[src/rtl/polaris_pkg.sv]
// ============================================================================
// polaris_pkg
// Shared fetch/trap constants and the fetch state type.
// Revision: 1.0
// ============================================================================
`default_nettype none

package polaris_pkg;

    // Bus cycle size codes
    localparam logic [1:0] SIZE_IDLE = 2'b00;
    localparam logic [1:0] SIZE_HALF = 2'b10;
    localparam logic [1:0] SIZE_WORD = 2'b11;

    // Trap cause codes (low bits of MCAUSE)
    localparam int MCAUSE_ILLEGAL = 2;
    localparam int MCAUSE_MEI     = 11;

    // Fetch sequencer states; FETCH_HI is only reached on a 16-bit bus
    typedef enum logic [1:0] {
        FETCH_LO = 2'd0,
        FETCH_HI = 2'd1,
        DECODE   = 2'd2
    } fetch_state_e;

endpackage

`default_nettype wire

[src/rtl/fetch_trap_sel.sv]
// ============================================================================
// fetch_trap_sel
// Combinational trap priority selector: pause beats illegal-opcode beats
// interrupt. Produces the trap strobe plus MEPC/MCAUSE values.
// Revision: 1.0
// ============================================================================
`default_nettype none

module fetch_trap_sel
    import polaris_pkg::*;
#(
    parameter int XLEN = 64
) (
    input  logic              decode_i,
    input  logic              pause_i,
    input  logic              defined_i,
    input  logic              irq_en_i,
    input  logic [XLEN-3:0]   cpc_i,
    input  logic [XLEN-3:0]   npc_i,
    output logic              trap_o,
    output logic [XLEN-1:0]   mepc_o,
    output logic [XLEN-1:0]   mcause_o
);

    // Priority select; outputs stay zero unless a trap is actually taken
    always_comb begin
        trap_o   = 1'b0;
        mepc_o   = '0;
        mcause_o = '0;
        if (decode_i && !pause_i) begin
            if (!defined_i) begin
                // Illegal opcode: return address is the faulting instruction
                trap_o   = 1'b1;
                mepc_o   = {cpc_i, 2'b00};
                mcause_o = XLEN'(MCAUSE_ILLEGAL);
            end else if (irq_en_i) begin
                // Interrupt: the current instruction completes, resume at npc
                trap_o   = 1'b1;
                mepc_o   = {npc_i, 2'b00};
                mcause_o = {1'b1, {(XLEN-5){1'b0}}, 4'(MCAUSE_MEI)};
            end
        end
    end

endmodule

`default_nettype wire

[src/rtl/fetch_wide.sv]
// ============================================================================
// fetch_wide
// Instruction fetcher: one 32-bit opcode per instruction over a 16- or
// 32-bit read-only bus, with illegal-opcode and external-interrupt traps
// that redirect the next fetch to MTVEC.
// Revision: 1.0
// ============================================================================
`default_nettype none

module fetch_wide
    import polaris_pkg::*;
#(
    parameter int          XLEN     = 64,
    parameter int          DAT_W    = 16,
    parameter logic [63:0] RESET_PC = 64'hFFFF_FFFF_FFFF_FF00
) (
    input  logic              clk_i,
    input  logic              reset_i,
    input  logic [DAT_W-1:0]  dat_i,
    input  logic              ack_i,
    output logic [XLEN-1:0]   adr_o,
    output logic [1:0]        size_o,
    output logic              we_o,
    output logic              vpa_o,
    output logic [31:0]       ir_o,
    output logic              ir_valid_o,
    output logic [XLEN-1:0]   cpc_o,
    input  logic              defined_i,
    input  logic              pause_i,
    input  logic              irq_i,
    input  logic              mie_i,
    input  logic [XLEN-3:0]   csr_mtvec_i,
    output logic [XLEN-1:0]   mepc_o,
    output logic [XLEN-1:0]   mcause_o,
    output logic              trap_o
);

    localparam int             AW        = XLEN - 2;
    localparam logic [AW-1:0]  RESET_NPC = RESET_PC[XLEN-1:2];
    localparam logic [1:0]     LO_SIZE   = (DAT_W == 16) ? SIZE_HALF : SIZE_WORD;

    // Reject unsupported widths at elaboration time
    generate
        if (!(DAT_W == 16 || DAT_W == 32)) begin : g_bad_dat_w
            $error("fetch_wide: DAT_W must be 16 or 32");
        end
        if (!(XLEN == 32 || XLEN == 64)) begin : g_bad_xlen
            $error("fetch_wide: XLEN must be 32 or 64");
        end
    endgenerate

    fetch_state_e   state_q, state_d;
    logic [AW-1:0]  npc_q, npc_d;      // word address of next fetch
    logic [AW-1:0]  cpc_q, cpc_d;      // word address of instruction in ir
    logic [31:0]    ir_q, ir_d;
    logic [15:0]    irl_q, irl_d;      // low halfword held between fetch cycles

    logic [31:0]    dat32;
    logic           decode;

    // Zero-extends a 16-bit bus; exact on a 32-bit bus
    assign dat32  = 32'(dat_i);
    assign decode = (state_q == DECODE);
    assign we_o   = 1'b0;
    assign ir_o   = ir_q;
    assign cpc_o  = {cpc_q, 2'b00};

    fetch_trap_sel #(
        .XLEN (XLEN)
    ) u_trap_sel (
        .decode_i  (decode),
        .pause_i   (pause_i),
        .defined_i (defined_i),
        .irq_en_i  (irq_i & mie_i),
        .cpc_i     (cpc_q),
        .npc_i     (npc_q),
        .trap_o    (trap_o),
        .mepc_o    (mepc_o),
        .mcause_o  (mcause_o)
    );

    // State and fetch registers; reset abandons any bus cycle in flight
    always_ff @(posedge clk_i or posedge reset_i) begin
        if (reset_i) begin
            state_q <= FETCH_LO;
            npc_q   <= RESET_NPC;
            cpc_q   <= '0;
            ir_q    <= '0;
            irl_q   <= '0;
        end else begin
            state_q <= state_d;
            npc_q   <= npc_d;
            cpc_q   <= cpc_d;
            ir_q    <= ir_d;
            irl_q   <= irl_d;
        end
    end

    // Next-state: advance on ack in fetch states, leave DECODE unless paused
    always_comb begin
        state_d = state_q;
        npc_d   = npc_q;
        cpc_d   = cpc_q;
        ir_d    = ir_q;
        irl_d   = irl_q;
        unique case (state_q)
            FETCH_LO: begin
                if (ack_i) begin
                    if (DAT_W == 16) begin
                        irl_d   = dat_i[15:0];
                        state_d = FETCH_HI;
                    end else begin
                        ir_d    = dat32;
                        cpc_d   = npc_q;
                        npc_d   = npc_q + AW'(1);
                        state_d = DECODE;
                    end
                end
            end
            FETCH_HI: begin
                if (ack_i) begin
                    ir_d    = {dat_i[15:0], irl_q};
                    cpc_d   = npc_q;
                    npc_d   = npc_q + AW'(1);
                    state_d = DECODE;
                end
            end
            DECODE: begin
                if (!pause_i) begin
                    state_d = FETCH_LO;
                    if (trap_o) begin
                        npc_d = csr_mtvec_i;
                    end
                end
            end
            default: state_d = FETCH_LO;
        endcase
    end

    // Bus outputs follow state; held idle while reset is asserted
    always_comb begin
        adr_o      = '0;
        size_o     = SIZE_IDLE;
        vpa_o      = 1'b0;
        ir_valid_o = 1'b0;
        if (!reset_i) begin
            unique case (state_q)
                FETCH_LO: begin
                    adr_o  = {npc_q, 2'b00};
                    size_o = LO_SIZE;
                    vpa_o  = 1'b1;
                end
                FETCH_HI: begin
                    adr_o  = {npc_q, 2'b10};
                    size_o = SIZE_HALF;
                    vpa_o  = 1'b1;
                end
                DECODE: begin
                    ir_valid_o = 1'b1;
                end
                default: ;
            endcase
        end
    end

endmodule

`default_nettype wire
[config.mk]
export PLATFORM = ihp-sg13g2
export DESIGN_NAME = fetch_wide
export DESIGN_NICKNAME = d
export VERILOG_FILES = /design/src/rtl/polaris_pkg.sv /design/src/rtl/fetch_trap_sel.sv /design/src/rtl/fetch_wide.sv
export SDC_FILE = /design/constraint.sdc
export NUM_CORES = 1
export LEC_CHECK = 0
export BUFFER_PORTS_ARGS = -buffer_cell sg13g2_buf_2
export CAP_MARGIN = 20
export CORE_MARGIN = 20
export CORE_UTILIZATION = 53
export CTS_CLUSTER_DIAMETER = 150
export CTS_CLUSTER_SIZE = 7
export DETAILED_ROUTE_END_ITERATION = 16
export GPL_ROUTABILITY_DRIVEN = 0
export PLACE_DENSITY = 0.79
export SLEW_MARGIN = 0
export SYNTH_ARGS = -nofsm -noshare
export SYNTH_HDL_FRONTEND = slang
export SYNTH_HIERARCHICAL = 1
export SYNTH_SLANG_ARGS = --single-unit
[constraint.sdc]
create_clock -name clk_i -period 4.8 [get_ports clk_i]
set_clock_uncertainty 0.15 [all_clocks]
set_input_delay 0.96 -clock clk_i [delete_from_list [all_inputs] [get_ports clk_i]]
set_output_delay 0.96 -clock clk_i [all_outputs]
set_load 0.05 [all_outputs]
---- After elaboration in Yosys (flattened, before gate mapping) ----
Index checks and enable logic that the tools add are counted.
W data, S select, Z words.
operators by class
  add/subtract/negate cells ............... 1
  equality and inequality tests ........... 6
  mux-type cells .......................... 25
  bitwise logic cells ..................... 1
  reduce and logical (&&, ||, !) cells .... 9
operators with widths
  cell                     number
  $mux W64                 7
  $mux W62                 3
  $pmux W64 S2             1
  $pmux W62 S2             1
  $add A62 B1 Y62 const B  1
  $mux W2                  5
  $ne A2 B2 Y1 const B     4
  $mux W1                  7
  $pmux W2 S3              1
  $reduce_and A2 Y1        2
  $reduce_and A4 Y1        1
  $reduce_and A3 Y1        1
  $eq A2 B1 Y1 const B     1
  $eq A2 B2 Y1 const B     1
  $logic_not A2 Y1         1
  $reduce_bool A2 Y1       1
  $reduce_or A2 Y1         1
  $and A1 B1 Y1            1
  $logic_and A1 B1 Y1      1
  $logic_not A1 Y1         1
storage, ports and cells
  register bits after elaboration ......... 174
  input port bits ......................... 85
  output and inout port bits .............. 294

---- Logic depth before layout (Yosys ltp) ----
  depth in word-level cells ............... 7
  depth in mapped cells ................... 15
  mapped depth without buffers ............ 9

---- Modules after synthesis ----
Netlist, hierarchy kept.
by module, submodules not included
  module          instances  cells an instance  area each (um^2)  sequential area each (um^2)
  fetch_wide      1          1005               16412.2           8524.1
  fetch_trap_sel  1          285                2712.5            0.0

---- Least setup slack after synthesis ----
Ideal clock, no wire load.
  path kind ............................... input port to output port
  from .................................... input mie_i
  to ...................................... output mcause_o[3]
  data arrival time ....................... 2.147 ns
  data required time ...................... 3.690 ns
  setup slack ............................. 1.543 ns
  stages on the path ...................... 6
  path buffers ............................ 3
  cell sequence ........................... and2_1 -> buf_8 -> buf_4 -> inv_1 -> nor3_1 -> buf_1
on the way
  word-level cells in the longest chain between the ends .. 4
ends and longest elaborated chain
  element             RTL line              RTL
  start: declaration  fetch_wide.sv:31      input logic mie_i,
  $and A1 B1 Y1       fetch_wide.sv:74      .irq_en_i (irq_i & mie_i),
  $mux W64            fetch_trap_sel.sv:36  end else if (irq_en_i) begin
  $mux W64            fetch_trap_sel.sv:31  if (!defined_i) begin
  $mux W64            fetch_trap_sel.sv:30  if (decode_i && !pause_i) begin
  end: declaration    fetch_wide.sv:34      output logic [XLEN-1:0] mcause_o,
No other way between the ends.

---- Worst setup path after layout ----
  from .................................... register state_q[0]
  to ...................................... output mepc_o[47]
on the way
  word-level cells in the longest chain between the ends .. 3
ends and longest elaborated chain
  element                   RTL line              RTL
  start: declaration        fetch_wide.sv:52      fetch_state_e state_q, state_d;
  start signal: assignment  fetch_wide.sv:91      state_q <= state_d;
  $eq A2 B2 Y1              fetch_wide.sv:63      assign decode = (state_q == DECODE);
  $logic_and A1 B1 Y1       fetch_trap_sel.sv:30
  $mux W64                  fetch_trap_sel.sv:30
  end: declaration          fetch_wide.sv:33      output logic [XLEN-1:0] mepc_o,
No other way between the ends.

==> qor.txt <==
IO Count: 379
Crit start category: flip-flop
Largest net degree at the start of global routing: 17
Slew Viols, Final: 0
Synthesized area: 0.0191 mm²
Post-synthesis instance total: 1290
Required @ worst endpoint: 3.69 ns
Post-route clock period utilization: 72.4%
# setup viols final: 0
Top cell by count, worst path: buf_1
DRT Wirelength: 52800 µm
Clk sinks: 174
Hold slack: 0.147 ns
CP max FO: 8
Vias in the first global route: 10200
RSZ-0062 raised after global routing: false
H-tree lvl count: 5
Post-DP Area: 0.0215 mm²
Final setup TNS: 0 ns
Actual slew at the worst max-slew pin: 0.689 ns
DRT Pass-1 Iters: 5
Setup WS post-layout: 1.33 ns
Num CTS Buffers: 49
Crit-path leading delay family: buffers and inverters
Leak: 897 nW
Most frequent cells in the layout: buf_2 (311), dfrbpq_1 (174), buf_1 (148)
Vias per Instance: 6.22
Chip Width: 230 µm
Clock transition at the registers of the reported paths: 0.03 ns
Slew HR: 72.5%
Kind of critical path: reg -> out
Power Total: 6.88 mW
Post-CTS setup buffer count: 0
Die height: 230 µm
Synth unique cells: 34
Root Driver: buf_8
CP max stage delay: 0.27 ns
Cell Chain, Critical Path: nand2b_1 > inv_1 > nand2b_1 > buf_1 > buf_1 > buf_1 > buf_1 > buf_1 > a21oi_1 > buf_2
Sequential area share after synthesis: 44.6%
Crit path time final: 3.47 ns
Critical-path top delay cell: nand2b_1
DRT iter0 DRCs: 598
Pre-CTS setup slack: 1.33 ns
Full die area: 0.0529 mm²
Max clock buf depth: 3
Post-Layout Cell Count: 1667
Syn_area_per_cell: 14.8 µm²
Hpwl dp: 42600 µm
Commonest non-fill, non-tap cell in the layout: buf_2
DRC viols: 0
Violated checks: max-fanout violations
Antenna viol nets, final: 0
Cell area after layout: 0.0231 mm²
Final hold violation count: 0
Max-cap violations: 0
Core area: 0.0351 mm²
Crit. End Element: output port
Critical path buffers and inverters: 7
Worst VDD drop: 0.00460 V
Most common flop cell mapped by yosys: dfrbpq_1
Fmax: 288 MHz
Hold crit path type: reg -> reg
Layout fillers: 1798
DP Cell Count: 1604
Total number of vias: 10400
N_taps: 0
CTS tree: built
Initial antenna violation count: 0
Initial Util: 54.5%
Layout area overhead: 20.6%
Post-CTS Hold Fix Bufs: 0
PostCTS Resize Cnt: 0
PwrDens: 298 mW/mm²
PortBufs: 311
Yosys warning count: 4
Core Rows: 49
Share of cells above drive strength 1: 22.3%
First-pass GRT wire length: 77000 µm
CP Data Arrival Time: 2.36 ns
Seq cells post-synth: 174
Antenna diodes: 0
Tot GR Track Use: 12.8%
Routed wire per std cell: 31.7 µm
Pins over their fanout limit: 1
Outcome: finished, violations left
Final core occ: 65.7%
# nets final: 1740
Total gr overflow: 0
Worst skew pair latency: 0.37 ns
-- power breakdown --
part           internal (mW)  total, mW  switching, mW
Sequential              2.70       3.04          0.333
Combinational          0.724       2.35           1.63
Clock                  0.998       1.49          0.491
Total                   4.43       6.88           2.45
-- layout make-up --
class | count | area [µm²] | share of cell area, %
timing repair buffer | 459 | 3900 | 16.9
clock inverter | 14 | 76.2 | 0.331
inverter | 85 | 463 | 2.01
sequential | 174 | 8520 | 37.0
tie | 67 | 486 | 2.11
clock buffer | 49 | 1500 | 6.52
multi-input combinational | 819 | 8110 | 35.2
-- per-layer routing --
metal | vias to the layer above | wire, µm | track usage, % | part of all wire (%)
Metal1 | 5097 | - | - | -
Metal2 | 4896 | 25300 | 29.9 | 48
Metal3 | 368 | 25300 | 21.9 | 48
Metal4 | 6 | 2240 | 0.317 | 4.2
Metal5 | - | 45 | 0 | 0.085
-- cell usage after synthesis, types with 5 or more instances --
cell | count | area, µm²
nor2_1 | 107 | 777
nor4_1 | 17 | 185
a21o_1 | 30 | 381
o21ai_1 | 102 | 925
buf_1 | 146 | 1060
nand3_1 | 92 | 835
a22oi_1 | 24 | 260
mux2_1 | 56 | 1020
nor3_1 | 40 | 363
buf_8 | 5 | 118
and2_1 | 11 | 99.8
nand4_1 | 15 | 163
nand2b_1 | 77 | 699
nand2_1 | 94 | 682
buf_2 | 43 | 390
a21oi_1 | 91 | 826
and4_1 | 8 | 116
buf_16 | 7 | 318
dfrbpq_1 | 174 | 8520
a221oi_1 | 17 | 247
or3_1 | 5 | 63.5
inv_1 | 85 | 463
buf_4 | 9 | 131
nor2b_1 | 5 | 45.4
nor4_2 | 7 | 152
-- worst reg2reg max path, delay by kind of cell, from the launching register on --
kind	cells	stage delay, ns
buf+inv	3	0.60
compound gates	3	0.59
flops	1	0.24
simple gates	5	1.06
-- cells by family after synthesis --
family          after synthesis  share of synthesized area (%)
other cells                   2                         0.0759
mux                          56                           5.31
flops                       174                           44.6
buf+inv                     295                           13.0
simple gates                496                           23.1
compound gates              266                           14.0
xor+xnor                      1                         0.0759
-- registers in the layout, indices dropped and copies added, names as in the netlist --
name     count
irl_q       16
state_q      2
npc_q       62
ir_o        32
cpc_q       62
-- final timing paths --
path                              endpoint       start  cells after the start  slack (ns)
worst max register to register   npc_q[34]  state_q[0]                     11        2.04
min in group asynchronous        cpc_q[57]     reset_i                      2        0.88
worst min register to register   cpc_q[54]   cpc_q[54]                      2        0.15
worst min-delay path             cpc_q[54]   cpc_q[54]                      2        0.15
max in group asynchronous        npc_q[28]     reset_i                      6        2.52
worst max-delay path            mepc_o[47]  state_q[0]                     10        1.33
No activity file was read; power rests on OpenSTA's default activity.
